==> src/rtl/accel_fifo_pkg.sv <==
// Shared definitions for the accelerator FIFO port.
// Optional feature macro: ACCEL_FIFO_ALMOST_FLAGS_EN enables the
// to_almost_full / from_almost_empty threshold flags; when undefined
// both flags are held at 0.
package accel_fifo_pkg;

  localparam int unsigned DATA_W_DEF    = 32;
  localparam int unsigned DEPTH_DEF     = 16;
  localparam int unsigned ALMOST_TH_DEF = 2;
  localparam int unsigned PTR_W         = $clog2(DEPTH_DEF);

`ifdef ACCEL_FIFO_ALMOST_FLAGS_EN
  localparam bit ALMOST_FLAGS_EN = 1'b1;
`else
  localparam bit ALMOST_FLAGS_EN = 1'b0;
`endif

  // Per-FIFO status FSM encoding
  typedef enum logic [1:0] {
    ST_EMPTY   = 2'd0,
    ST_PARTIAL = 2'd1,
    ST_FULL    = 2'd2
  } fifo_state_t;

endpackage

==> src/rtl/sync_fifo.sv <==
// Single-clock FIFO with occupancy counter and EMPTY/PARTIAL/FULL status FSM.
// Status flags come straight from the registered FSM state, so they track
// the post-edge occupancy. Pushes while full and pops while empty are
// dropped and reported through the *_drop strobes.
module sync_fifo
  import accel_fifo_pkg::*;
#(
  parameter int unsigned DATA_W = DATA_W_DEF,
  parameter int unsigned DEPTH  = DEPTH_DEF
) (
  input  logic                    clk,
  input  logic                    reset_n,
  input  logic                    i_push,
  input  logic [DATA_W-1:0]       i_wr_data,
  input  logic                    i_pop,
  output logic [DATA_W-1:0]       o_head,
  output logic                    o_empty,
  output logic                    o_full,
  output logic                    o_push_fire,
  output logic                    o_pop_fire,
  output logic                    o_push_drop,
  output logic                    o_pop_drop,
  output logic [$clog2(DEPTH):0]  o_count_next
);

  localparam int unsigned AW       = $clog2(DEPTH);
  localparam logic [AW:0] FULL_CNT = DEPTH[AW:0];

  logic [DATA_W-1:0] r_mem [DEPTH];
  logic [AW-1:0]     r_wr_ptr;
  logic [AW-1:0]     r_rd_ptr;
  logic [AW:0]       r_count;
  logic [AW:0]       w_count_next;
  fifo_state_t       r_state;
  fifo_state_t       w_state_next;
  logic              w_push_fire;
  logic              w_pop_fire;

  // A full FIFO drops the push even if a pop frees a slot in the same cycle
  assign w_push_fire = i_push && (r_state != ST_FULL);
  assign w_pop_fire  = i_pop  && (r_state != ST_EMPTY);

  assign o_push_fire  = w_push_fire;
  assign o_pop_fire   = w_pop_fire;
  assign o_push_drop  = i_push && (r_state == ST_FULL);
  assign o_pop_drop   = i_pop  && (r_state == ST_EMPTY);
  assign o_head       = r_mem[r_rd_ptr];
  assign o_count_next = w_count_next;

  // Storage array write port (no reset: contents are qualified by the count)
  always_ff @(posedge clk) begin
    if (w_push_fire) begin
      r_mem[r_wr_ptr] <= i_wr_data;
    end
  end

  // Pointers wrap naturally at DEPTH (power of two) and the count follows the net transfer
  always_ff @(posedge clk or negedge reset_n) begin
    if (!reset_n) begin
      r_wr_ptr <= '0;
      r_rd_ptr <= '0;
      r_count  <= '0;
    end else begin
      if (w_push_fire) begin
        r_wr_ptr <= r_wr_ptr + 1'b1;
      end
      if (w_pop_fire) begin
        r_rd_ptr <= r_rd_ptr + 1'b1;
      end
      r_count <= w_count_next;
    end
  end

  // Next occupancy from the accepted push/pop pair
  always_comb begin
    w_count_next = r_count;
    unique case ({w_push_fire, w_pop_fire})
      2'b10:   w_count_next = r_count + 1'b1;
      2'b01:   w_count_next = r_count - 1'b1;
      default: w_count_next = r_count;
    endcase
  end

  // Status FSM state register
  always_ff @(posedge clk or negedge reset_n) begin
    if (!reset_n) begin
      r_state <= ST_EMPTY;
    end else begin
      r_state <= w_state_next;
    end
  end

  // Status FSM next state and flag decode; only a net push or pop moves it
  always_comb begin
    w_state_next = r_state;
    o_empty      = 1'b0;
    o_full       = 1'b0;
    unique case (r_state)
      ST_EMPTY: begin
        o_empty = 1'b1;
        if (w_push_fire) begin
          w_state_next = ST_PARTIAL;
        end
      end
      ST_PARTIAL: begin
        if (w_push_fire != w_pop_fire) begin
          if (w_count_next == '0) begin
            w_state_next = ST_EMPTY;
          end else if (w_count_next == FULL_CNT) begin
            w_state_next = ST_FULL;
          end
        end
      end
      ST_FULL: begin
        o_full = 1'b1;
        if (w_pop_fire) begin
          w_state_next = ST_PARTIAL;
        end
      end
      default: begin
        w_state_next = ST_EMPTY;
      end
    endcase
  end

endmodule

==> src/rtl/accel_fifo_port.sv <==
// Router <-> accelerator FIFO port: a to-FIFO (router pushes, accelerator
// pops) and a from-FIFO (accelerator pushes, router pops), registered read
// data on both sides, sticky overflow/underflow flags and optional almost
// flags gated by ACCEL_FIFO_ALMOST_FLAGS_EN (tied to 0 when undefined).
module accel_fifo_port
  import accel_fifo_pkg::*;
#(
  parameter int unsigned DATA_W    = DATA_W_DEF,
  parameter int unsigned DEPTH     = DEPTH_DEF,
  parameter int unsigned ALMOST_TH = ALMOST_TH_DEF
) (
  input  logic              clk,
  input  logic              reset_n,
  input  logic              data_to_acc,
  input  logic [DATA_W-1:0] router_data_in,
  input  logic              data_from_acc,
  output logic [DATA_W-1:0] router_data_out,
  output logic              to_empty,
  output logic              to_full,
  output logic              from_empty,
  output logic              from_full,
  input  logic              acc_rd_en,
  output logic [DATA_W-1:0] acc_rd_data,
  output logic              acc_rd_valid,
  input  logic              acc_wr_en,
  input  logic [DATA_W-1:0] acc_wr_data,
  output logic              overflow_err,
  output logic              underflow_err,
  output logic              to_almost_full,
  output logic              from_almost_empty
);

  localparam int unsigned CW     = $clog2(DEPTH) + 1;
  localparam int unsigned AF_INT = DEPTH - ALMOST_TH;
  localparam logic [CW-1:0] AF_TH = AF_INT[CW-1:0];
  localparam logic [CW-1:0] AE_TH = ALMOST_TH[CW-1:0];

  logic [DATA_W-1:0] w_to_head;
  logic [DATA_W-1:0] w_from_head;
  logic              w_to_push_fire;
  logic              w_to_pop_fire;
  logic              w_to_push_drop;
  logic              w_to_pop_drop;
  logic              w_from_push_fire;
  logic              w_from_pop_fire;
  logic              w_from_push_drop;
  logic              w_from_pop_drop;
  logic [CW-1:0]     w_to_count_next;
  logic [CW-1:0]     w_from_count_next;

  logic [DATA_W-1:0] r_router_data_out;
  logic [DATA_W-1:0] r_acc_rd_data;
  logic              r_acc_rd_valid;
  logic              r_overflow_err;
  logic              r_underflow_err;
  logic              r_to_almost_full;
  logic              r_from_almost_empty;

  sync_fifo #(
    .DATA_W (DATA_W),
    .DEPTH  (DEPTH)
  ) u_to_fifo (
    .clk          (clk),
    .reset_n      (reset_n),
    .i_push       (data_to_acc),
    .i_wr_data    (router_data_in),
    .i_pop        (acc_rd_en),
    .o_head       (w_to_head),
    .o_empty      (to_empty),
    .o_full       (to_full),
    .o_push_fire  (w_to_push_fire),
    .o_pop_fire   (w_to_pop_fire),
    .o_push_drop  (w_to_push_drop),
    .o_pop_drop   (w_to_pop_drop),
    .o_count_next (w_to_count_next)
  );

  sync_fifo #(
    .DATA_W (DATA_W),
    .DEPTH  (DEPTH)
  ) u_from_fifo (
    .clk          (clk),
    .reset_n      (reset_n),
    .i_push       (acc_wr_en),
    .i_wr_data    (acc_wr_data),
    .i_pop        (data_from_acc),
    .o_head       (w_from_head),
    .o_empty      (from_empty),
    .o_full       (from_full),
    .o_push_fire  (w_from_push_fire),
    .o_pop_fire   (w_from_pop_fire),
    .o_push_drop  (w_from_push_drop),
    .o_pop_drop   (w_from_pop_drop),
    .o_count_next (w_from_count_next)
  );

  // Registered read data: load the head on an accepted pop, otherwise hold
  always_ff @(posedge clk or negedge reset_n) begin
    if (!reset_n) begin
      r_router_data_out <= '0;
      r_acc_rd_data     <= '0;
      r_acc_rd_valid    <= 1'b0;
    end else begin
      r_acc_rd_valid <= w_to_pop_fire;
      if (w_to_pop_fire) begin
        r_acc_rd_data <= w_to_head;
      end
      if (w_from_pop_fire) begin
        r_router_data_out <= w_from_head;
      end
    end
  end

  // Sticky error flags, cleared only by reset
  always_ff @(posedge clk or negedge reset_n) begin
    if (!reset_n) begin
      r_overflow_err  <= 1'b0;
      r_underflow_err <= 1'b0;
    end else begin
      r_overflow_err  <= r_overflow_err  | w_to_push_drop | w_from_push_drop;
      r_underflow_err <= r_underflow_err | w_to_pop_drop  | w_from_pop_drop;
    end
  end

  // Threshold flags from post-edge occupancy; constant 0 when the feature is off
  always_ff @(posedge clk or negedge reset_n) begin
    if (!reset_n) begin
      r_to_almost_full    <= 1'b0;
      r_from_almost_empty <= 1'b0;
    end else begin
      r_to_almost_full    <= ALMOST_FLAGS_EN && (w_to_count_next >= AF_TH);
      r_from_almost_empty <= ALMOST_FLAGS_EN && (w_from_count_next <= AE_TH);
    end
  end

  assign router_data_out   = r_router_data_out;
  assign acc_rd_data       = r_acc_rd_data;
  assign acc_rd_valid      = r_acc_rd_valid;
  assign overflow_err      = r_overflow_err;
  assign underflow_err     = r_underflow_err;
  assign to_almost_full    = r_to_almost_full;
  assign from_almost_empty = r_from_almost_empty;

  // Push-fire strobes are not needed at this level; the write side is self-contained
  logic w_unused_push_fire;
  assign w_unused_push_fire = w_to_push_fire ^ w_from_push_fire;

endmodule

==> config.mk <==
export PLATFORM = ihp-sg13g2
export DESIGN_NAME = accel_fifo_port
export DESIGN_NICKNAME = d
export VERILOG_FILES = /design/src/rtl/accel_fifo_pkg.sv /design/src/rtl/sync_fifo.sv /design/src/rtl/accel_fifo_port.sv
export SDC_FILE = /design/constraint.sdc
export NUM_CORES = 1
export LEC_CHECK = 0
export BUFFER_PORTS_ARGS = -buffer_cell sg13g2_buf_2
export CORE_AREA = 24 24 676 354
export CTS_CLUSTER_SIZE = 4
export DETAILED_ROUTE_END_ITERATION = 12
export DIE_AREA = 0 0 700 378
export GPL_ROUTABILITY_DRIVEN = 0
export PLACE_DENSITY = 0.63
export SLEW_MARGIN = 30
export SYNTH_ARGS = -nofsm -noshare
export SYNTH_HDL_FRONTEND = slang
export SYNTH_HIERARCHICAL = 1
export SYNTH_SLANG_ARGS = --single-unit
==> constraint.sdc <==
create_clock -name clk -period 4.5 [get_ports clk]
set_clock_uncertainty 0.15 [all_clocks]
set_input_delay 0.225 -clock clk [delete_from_list [all_inputs] [get_ports clk]]
set_output_delay 0.225 -clock clk [all_outputs]
set_load 0.1 [all_outputs]
==> impl_metrics.env, run 1 <==
export IMPL_violations="max-fanout violations"
export IMPL_cts_tree="done"
export IMPL_yosysUniqueCellTypes=38
export IMPL_setup_violations=0
export IMPL_cp_end_kind="flip-flop"
export IMPL_taps=0
export IMPL_die_h_um=378
export IMPL_synth_largest_area_cell="dfrbpq_1"
export IMPL_peakVddDrop_uv=13510
export IMPL_ant_nets=0
export IMPL_dp_hpwl_mm=120.3
export IMPL_syn_avg_cell_area_um2=28.96
export IMPL_drtIter0Drc=1037
export IMPL_drv_slew=0
export IMPL_grt_max_degree=17
export IMPL_drtPass1Iterations=5
export IMPL_wl_per_cell_um=34.32
export IMPL_cts_hold_buffers=70
export IMPL_syn_to_final_growth_pct=26.03
export IMPL_pwr_share_comb_pct=22.3
export IMPL_startpoint_type="flip-flop"
export IMPL_dr_wl_metal4_um=771
export IMPL_insertedDiodeCount=0
export IMPL_leakage_uw=6.883
export IMPL_power_density_nw_per_um2=418.2
export IMPL_drcViolationCount=0
export IMPL_worst_setup_path_type="reg2reg"
export IMPL_cp_max_fo=8
export IMPL_wirelength_mm=169.5
export IMPL_cts_buffers=362
export IMPL_dr_max_layer_used="Metal5"
export IMPL_layout_nets=4970
export IMPL_cpMaxStageDelayCell="nor3_2"
export IMPL_p_int_uw=39310
export IMPL_clockPowerShare_pct=34.6
export IMPL_syn_inst=3288
export IMPL_worstSkewPairLatency_ns=0.44
export IMPL_io_buffers=140
export IMPL_synth_area_um2=95230
export IMPL_cp_top_family="simple AND/OR/NAND/NOR gates"
export IMPL_p_switching_uw=10880
export IMPL_ys_warn_count=5
export IMPL_wl_metal2_mm=92.09
export IMPL_fmax_mhz=396.9
export IMPL_status="finished with violations"
export IMPL_synth_top_area_share_pct=57.67
export IMPL_drive_above_1_share_pct=11.91
export IMPL_grt_usage_pct=8.163
export IMPL_gr_total_overflow=0
export IMPL_antenna_found_initial=0
export IMPL_finalCritPeriodShare_pct=56.00
export IMPL_finalHoldViolations=0
export IMPL_core_um2=211900
export IMPL_clock_sinks=1121
export IMPL_cts_setup_buffers=0
export IMPL_synthFlopType="dfrbpq_1"
export IMPL_ios=143
export IMPL_whs_ns=0.1405
export IMPL_ys_seq_elements=1121
export IMPL_die_w_um=700
export IMPL_fp_row_count=86
export IMPL_grt_pass1_wl_mm=256.6
export IMPL_htree_levels=6
export IMPL_seq_power_share_pct=43.1
export IMPL_cts_resized=0
export IMPL_path_buf_inv=3
export IMPL_wl_metal3_mm=76.63
export IMPL_tns_ns=0
export IMPL_cts_root_buffer="buf_16"
export IMPL_drv_fanout=1
export IMPL_critical_path_max_stage_delay_ns=0.45
export IMPL_holdCritPathClass="reg2reg"
export IMPL_slew_headroom_pct=71.06
export IMPL_grt_pass1_vias=32940
export IMPL_synthTopCellsByArea="dfrbpq_1 (58%), mux2_1 (21%), mux4_1 (11%)"
export IMPL_finalCriticalPeriod_ns=2.520
export IMPL_worstMarginPinSlew_ns=0.7255
export IMPL_initial_core_util_pct=44.94
export IMPL_cts_buffer_depth=4
export IMPL_avgViaCountPerCell=5.891
export IMPL_cts_clk_slew_worst_paths_ns=0.02
export IMPL_yosysSeqAreaShare_pct=57.67
export IMPL_vias=29100
export IMPL_rsz0062_at_grt="false"
export IMPL_fp_dieArea_um2=264600
export IMPL_cp_data_arrival_time_ns=2.68
export IMPL_crit_required_ns=4.66
export IMPL_crit_chain="nor2b_2, nand2b_2, inv_8, nand3_1, nor3_2, buf_1, buf_1, mux2_1"
export IMPL_max_cap_violations=0
export IMPL_swShare_pct=21.67
export IMPL_critPathMostFrequentCell="buf_1"
-- final timing paths --
| check | start | end | slack (ns) | cells after the start |
|---|---|---|---|---|
| min reg2reg | u_to_fifo/r_count[4] | u_to_fifo/r_count[4] | 0.14 | 1 |
| max | u_to_fifo/r_state[1] | u_to_fifo/r_mem[3][16] | 1.98 | 8 |
| max in group asynchronous | reset_n | router_data_out[13] | 2.71 | 6 |
| max reg2reg | u_to_fifo/r_state[1] | u_to_fifo/r_mem[3][16] | 1.98 | 8 |
| min | u_to_fifo/r_count[4] | u_to_fifo/r_count[4] | 0.14 | 1 |
| min in group asynchronous | reset_n | acc_rd_data[10] | 0.35 | 2 |
-- through the flow --
stage          setup WS [ns]  power (µW)  util [%]  instance area, µm²  cells
2_1_floorplan          2.932       30670         -              102700   4311
3_3_place_gp           2.006       32740     47.51              100700   4466
3_5_place_dp           1.959       32960     47.51              100700   4466
4_1_cts                1.944       50480     56.64              120000   4939
5_1_grt                1.793       52010     56.64              120000   4939
6_report               1.980       50190     56.64              120000   4939
-- Yosys cell counts, drive strengths merged, types with 2 or more instances --
| cell type | n |
|---|---|
| nor4 | 4 |
| inv | 38 |
| mux2 | 1114 |
| mux4 | 266 |
| nand2 | 61 |
| buf | 394 |
| a221oi | 12 |
| xnor2 | 16 |
| a21o | 3 |
| or2 | 3 |
| nor2 | 36 |
| nand3 | 14 |
| nor2b | 30 |
| o21ai | 47 |
| tiehi | 2 |
| nand2b | 16 |
| nand3b | 3 |
| nor3 | 13 |
| dfrbpq | 1121 |
| a22oi | 46 |
| and2 | 15 |
| or3 | 2 |
| a21oi | 24 |
| xor2 | 6 |
-- metal layers --
layer	track usage [%]	vias up
Metal1	-	15420
Metal2	19.63	13540
Metal3	13.57	130
Metal4	0.006206	2
Metal5	0	-
-- flip-flops by register name, indices dropped and copies added, names as in the netlist, 4 cells and up --
signal,count
u_from_fifo/r_mem,512
u_to_fifo/r_mem,512
acc_rd_data,32
router_data_out,32
u_from_fifo/r_count,5
u_to_fifo/r_count,5
u_from_fifo/r_rd_ptr,4
u_from_fifo/r_wr_ptr,4
u_to_fifo/r_rd_ptr,4
u_to_fifo/r_wr_ptr,4
-- cell usage in the layout, fill, tap and decap left out, types with 5 or more instances in the layout --
| cell type | synthesis | layout |
|---|---|---|
| a21oi_1 | 24 | 24 |
| a221oi_1 | 12 | 12 |
| a22oi_1 | 46 | 46 |
| and2_1 | 15 | 15 |
| buf_1 | 182 | 399 |
| buf_16 | 42 | 401 |
| buf_2 | 54 | 150 |
| dfrbpq_1 | 1121 | 1121 |
| dlygate4sd3_1 | 0 | 70 |
| inv_1 | 36 | 37 |
| mux2_1 | 1110 | 1110 |
| mux4_1 | 266 | 266 |
| nand2_1 | 60 | 60 |
| nand2b_1 | 14 | 14 |
| nand3_1 | 14 | 14 |
| nor2_1 | 18 | 18 |
| nor2_2 | 18 | 18 |
| nor2b_1 | 29 | 29 |
| nor3_1 | 5 | 5 |
| nor3_2 | 8 | 8 |
| o21ai_1 | 47 | 47 |
| tiehi | 2 | 1024 |
| xnor2_1 | 16 | 16 |
| xor2_1 | 6 | 6 |
-- worst register-to-register path, delay by kind of cell, from the launching register on --
family,cells,stage delay [ns]
DFF,1,0.22
buffers and inverters,3,0.68
muxes,1,0.22
and+or+nand+nor,4,1.14
-- cell type report --
class,instances,area [µm²]
fill,9992,91890
sequential,1121,54920
multi-input combinational,1732,33820
clock buffer,401,18190
tie,1026,7446
timing repair buffer,619,5400
inverter,38,225.0
clock inverter,2,12.70
-- kinds of logic (layout without fill, tap and decap cells) --
logic type                after synthesis  in the layout  synth area share [%]
muxes                                1380           1380                 31.88
buffers and inverters                 432           1060                 6.793
xor gates and xnor gates               22             22                0.3353
other                                   3           1026               0.02286
AOI/OAI and AO/OA                     132            132                 1.423
DFF                                  1121           1121                 57.67
and+or+nand+nor                       198            198                 1.879
-- power by group through the flow --
stage	Sequential, µW	Clock [µW]	Combinational (µW)
floorplan	21900	0	8770
global placement	21600	0	11100
detailed placement	21800	0	11200
CTS	21700	17500	11300
global route	22000	18000	12000
finish	21600	17400	11200
(Power assumes the default switching activity.)
==> run 2, diff against run 1 <==
- PLACE_DENSITY: 0.63 -> 0.65
- clock period: 4.5 -> 2.24 ns (I/O delays scaled with it)
==> run 2 against run 1 <==
  * The flow still finishes with violations (max-fanout violations)
  * Routed wire length increased by 3.5%
  * Highest routed layer unchanged
  * Largest cell class unchanged
  * Die area unchanged
  * Cell count increased by 2.6%
==> impl_metrics.env, run 2 (synthesized netlist as in run 1, its figures left out) <==
export IMPL_drcViolationCount=0
export IMPL_post_place_ws_ns=0.1768
export IMPL_grt_max_degree=17
export IMPL_cp_max_fo=7
export IMPL_io_buffers=140
export IMPL_fp_row_count=86
export IMPL_fmax_mhz=484.1
export IMPL_p_int_uw=79400
export IMPL_cts_clk_slew_worst_paths_ns=0.02
export IMPL_finalCritPeriodShare_pct=92.23
export IMPL_gr_total_overflow=0
export IMPL_finalHoldViolations=0
export IMPL_vias=29890
export IMPL_leakage_uw=6.814
export IMPL_die_w_um=700
export IMPL_worstMarginPinSlew_ns=0.4938
export IMPL_worstSkewPairLatency_ns=0.45
export IMPL_violations="max-fanout violations"
export IMPL_grt_usage_pct=8.394
export IMPL_cp_end_kind="flip-flop"
export IMPL_grt_pass1_vias=33690
export IMPL_drtIter0Drc=989
export IMPL_dp_hpwl_mm=122.8
export IMPL_fin_ws_ns=0.1741
export IMPL_p_switching_uw=22110
export IMPL_cp_data_arrival_time_ns=2.23
export IMPL_clock_sinks=1121
export IMPL_ios=143
export IMPL_startpoint_type="flip-flop"
export IMPL_r2r_end="u_to_fifo/r_mem[5][20]"
export IMPL_worst_setup_path_type="reg2reg"
export IMPL_cts_buffer_depth=4
export IMPL_peakVddDrop_uv=13510
export IMPL_grt_pass1_wl_mm=262.6
export IMPL_power_density_nw_per_um2=831.7
export IMPL_antenna_found_initial=0
export IMPL_drv_slew=0
export IMPL_cts_resized=0
export IMPL_finalCriticalPeriod_ns=2.066
export IMPL_wirelength_mm=175.5
export IMPL_max_cap_violations=0
export IMPL_place_inst=4541
export IMPL_status="finished with violations"
export IMPL_hold_depth=3
export IMPL_die_h_um=378
export IMPL_hp_start="router_data_in[28]"
export IMPL_wl_per_cell_um=34.65
export IMPL_syn_to_final_growth_pct=28.17
export IMPL_ant_nets=0
export IMPL_core_um2=211900
export IMPL_rr_startpoint="u_to_fifo/r_state[1]"
export IMPL_clockPowerShare_pct=34.4
export IMPL_drtPass1Iterations=4
export IMPL_swShare_pct=21.78
export IMPL_whs_endpoint="u_to_fifo/r_mem[3][28]"
export IMPL_setup_violations=0
export IMPL_r2r_slack_ns=0.17
export IMPL_crit_required_ns=2.40
export IMPL_layout_nets=5097
export IMPL_fp_dieArea_um2=264600
export IMPL_nFillCells=9818
export IMPL_seq_power_share_pct=42.9
export IMPL_htree_levels=6
export IMPL_cts_buffers=362
export IMPL_taps=0
export IMPL_avgViaCountPerCell=5.899
export IMPL_slew_headroom_pct=80.31
export IMPL_layout_common_cells="dfrbpq_1 (1,121), mux2_1 (1,110), tiehi (1,024), buf_16 (401), buf_1 (333)"
export IMPL_drive_above_1_share_pct=14.84
export IMPL_cts_tree="done"
export IMPL_whs_ns=0.1142
export IMPL_holdCritPathClass="in2reg"
export IMPL_final_cells=5066
export IMPL_drv_fanout=1
export IMPL_largestRegisters="u_from_fifo/r_mem (512), u_to_fifo/r_mem (512)"
export IMPL_cts_root_buffer="buf_16"
export IMPL_final_common_cell="dfrbpq_1"
export IMPL_initial_core_util_pct=44.94
export IMPL_pwr_share_comb_pct=22.8
export IMPL_insertedDiodeCount=0
export IMPL_rr_worst_depth=7
[run 2: cell types whose count changed in the layout (fill, tap and decap cells not counted), sizes merged]
cell / previous run / this run
dlygate4sd3: 70 / 99
buf: 950 / 1048
[run 2: per-layer routing]
metal	routed length (µm)	GRT usage, %	vias to the layer above
Metal1	-	-	15670
Metal2	94760	20.02	14000
Metal3	79200	14.06	218
Metal4	1552	0.04965	4
Metal5	11	0	-
[run 2: per-stage QoR]
step / power, µW / TNS (ns) / utilization [%] / instance area (µm²)
after CTS: 101900 / 0 / 57.41 / 121700
after global routing: 105000 / -0.1475 / 57.60 / 122100
final: 101500 / 0 / 57.60 / 122100
after global placement: 66170 / 0 / 48.15 / 102000
after floorplan: 61600 / 0 / - / 102700
after detailed placement: 66670 / 0 / 48.15 / 102000
[run 2: layout make-up]
class                      count  area, µm²  area share (%)
sequential                  1121      54920           44.99
multi-input combinational   1732      33820           27.71
clock buffer                 401      18190           14.90
tie                         1026       7446           6.101
timing repair buffer         746       7441           6.097
inverter                      38      225.0          0.1843
clock inverter                 2      12.70         0.01041
[run 2: how the worst max path moves through the flow]
stage                                    start                endpoint  slack, ns  cells past startpoint
after floorplan           u_to_fifo/r_state[1]  u_to_fifo/r_mem[3][10]       0.67                     12
after global placement    u_to_fifo/r_state[1]  u_to_fifo/r_mem[6][14]       0.22                      7
after detailed placement  u_to_fifo/r_state[1]  u_to_fifo/r_mem[6][27]       0.18                      8
after CTS                 u_to_fifo/r_state[1]  u_to_fifo/r_mem[6][26]       0.13                      8
after global routing      u_to_fifo/r_state[1]  u_to_fifo/r_mem[5][20]      -0.02                      7
final                     u_to_fifo/r_state[1]  u_to_fifo/r_mem[5][20]       0.17                      7
[run 2: power groups by stage]
stage / Combinational, µW / Sequential, µW / Clock, µW
3_3_place_gp: 22800 / 43400 / 0
4_1_cts: 23300 / 43600 / 35000
5_1_grt: 24700 / 44300 / 36000
3_5_place_dp: 22900 / 43700 / 0
2_1_floorplan: 17600 / 44000 / 0
6_report: 23100 / 43500 / 34900
[run 2: what timing repair did]
item                                    CTS  global route
endpoints found under the hold margin   975            30
hold buffers                             87            12
endpoints found under the setup margin    0            57
setup buffers                             0            23
[run 2: critical path, stage by stage (launching register included)]
cell and delay (ns):
dfrbpq_1 0.22, nor2b_2 0.14, nand2b_2 0.25, inv_8 0.05, nand3b_1 0.29, nor2_2 0.40, buf_2 0.23, mux2_1 0.19
==> run 3, diff against run 2 <==
- CORE_AREA: 24 24 676 354 -> 20 20 672 350
- DIE_AREA: 0 0 700 378 -> 0 0 692 370
- RECOVER_POWER: default -> 100
==> run 3 against run 2 <==
  * The flow still finishes with violations (max-fanout violations)
  * Die area decreased by 3.2%
  * Combinational power is 2% lower
  * Setup slack lost 0.047 ns
==> impl_metrics.env, run 3 (synthesized netlist as in run 1, its figures left out) <==
export IMPL_status="finished with violations"
export IMPL_violations="max-fanout violations"
export IMPL_finalCriticalPeriod_ns=2.113
export IMPL_power_density_nw_per_um2=835.1
export IMPL_cp_data_arrival_time_ns=2.27
export IMPL_post_place_ws_ns=0.1552
export IMPL_die_h_um=370
export IMPL_grt_max_degree=17
export IMPL_tns_ns=0
export IMPL_grt_pass1_wl_mm=262.9
export IMPL_layout_common_cells="dfrbpq_1 (1,121), mux2_1 (1,110), tiehi (1,024), buf_1 (448), buf_16 (401)"
export IMPL_ios=143
export IMPL_core_um2=211900
export IMPL_drtPass1Iterations=5
export IMPL_fmax_mhz=473.3
export IMPL_initial_core_util_pct=44.94
export IMPL_finalCritPeriodShare_pct=94.33
export IMPL_ant_nets=0
export IMPL_wl_metal2_mm=94.36
export IMPL_holdCritPathClass="in2reg"
export IMPL_cts_setup_buffers=0
export IMPL_wl_per_cell_um=34.73
export IMPL_taps=0
export IMPL_peakVddDrop_uv=16580
export IMPL_layout_nets=5060
export IMPL_post_route_util_pct=57.16
export IMPL_dr_wl_metal4_mm=1.391
export IMPL_dp_hpwl_mm=122.4
export IMPL_setup_violations=0
export IMPL_die_w_um=692
export IMPL_critPathMostFrequentCell="buf_1"
export IMPL_max_cap_violations=0
export IMPL_gr_total_overflow=0
export IMPL_worstMarginPinSlew_ns=0.5337
export IMPL_largestRegisters="u_from_fifo/r_mem (512), u_to_fifo/r_mem (512)"
export IMPL_final_cells=5029
export IMPL_final_common_cell="dfrbpq_1"
export IMPL_crit_chain="buf_1, buf_2, buf_1, mux4_1, o21ai_1, a221oi_1, mux2_1"
export IMPL_startpoint_type="flip-flop"
export IMPL_io_buffers=140
export IMPL_cts_buffer_depth=4
export IMPL_avgViaCountPerCell=5.887
export IMPL_critical_path_max_stage_delay_ns=0.40
export IMPL_cp_end_kind="flip-flop"
export IMPL_startpoint="u_from_fifo/r_rd_ptr[1]"
export IMPL_cp_top_family="buffers and inverters"
export IMPL_cts_root_buffer="buf_16"
export IMPL_finalHoldViolations=0
export IMPL_rr_startpoint="u_from_fifo/r_rd_ptr[1]"
export IMPL_rsz0062_at_grt="false"
export IMPL_place_inst=4536
export IMPL_slew_headroom_pct=78.71
export IMPL_drcViolationCount=0
export IMPL_antenna_found_initial=1
export IMPL_grt_pass1_vias=33600
export IMPL_drtIter0Drc=919
export IMPL_clock_sinks=1121
export IMPL_fp_row_count=86
export IMPL_syn_to_final_growth_pct=27.19
export IMPL_worstSkewPairLatency_ns=0.43
export IMPL_htree_levels=6
export IMPL_drv_fanout=1
export IMPL_wl_metal3_mm=78.92
export IMPL_cp_max_fo=8
export IMPL_hp_start="router_data_in[25]"
export IMPL_vias=29600
export IMPL_fp_dieArea_um2=256000
export IMPL_fin_ws_ns=0.1271
export IMPL_drive_above_1_share_pct=11.83
export IMPL_worst_setup_path_type="reg2reg"
export IMPL_cts_buffers=362
export IMPL_drv_slew=0
export IMPL_crit_required_ns=2.40
export IMPL_insertedDiodeCount=0
export IMPL_grt_usage_pct=8.703
export IMPL_cpMaxStageDelayCell="buf_1"
export IMPL_wirelength_mm=174.7
export IMPL_path_buf_inv=3
export IMPL_leakage_uw=6.832
export IMPL_cts_clk_slew_worst_paths_ns=0.02
export IMPL_cts_tree="done"
## run 3: area by class of cell
class	instances	area, µm²
tie	1026	7446
multi-input combinational	1732	33750
clock buffer	401	18190
sequential	1121	54920
fill	9976	90780
timing repair buffer	709	6584
clock inverter	2	12.70
inverter	38	225.0
## run 3: worst min-delay path, delay by kind of cell
kind | cells | cell delay (ns)
multiplexers | 1 | 0.08
buffers and inverters | 2 | 0.42
## run 3: what timing repair did
item / CTS / global route
gates resized for setup: 0 / 0
hold endpoints to repair: 924 / 0
hold buffers: 90 / 0
## run 3: final timing paths
kind	end	cells past startpoint	slack, ns
setup / recovery	router_data_out[7]	7	0.13
max in group asynchronous	router_data_out[9]	5	0.67
hold reg to reg	u_from_fifo/r_count[4]	1	0.14
setup reg to reg	router_data_out[7]	7	0.13
min in group asynchronous	u_from_fifo/r_count[1]	2	0.38
hold / removal	u_to_fifo/r_mem[10][25]	3	0.11
## run 3: per-stage QoR
stage | area, µm² | power (µW) | hold slack, ns
after global placement | 102100 | 66230 | 0.1295
after floorplan | 102700 | 61600 | 0.05901
after detailed placement | 102100 | 66720 | 0.1310
final | 121100 | 101200 | 0.1079
after global routing | 121100 | 104800 | 0.007588
after CTS | 121800 | 101900 | 0.001613
## run 3: power by group
group,switching (µW),total [µW],internal (µW)
registers,3410,43600,40200
logic,9700,22700,13000
clock network,8920,34800,25900
## run 3: metal layers
layer	vias to the layer above	share of wire, %	GRT usage, %
Metal1	15590	-	-
Metal2	13790	54	20.83
Metal3	221	45	14.55
Metal4	4	0.80	0
Metal5	-	0.0074	0
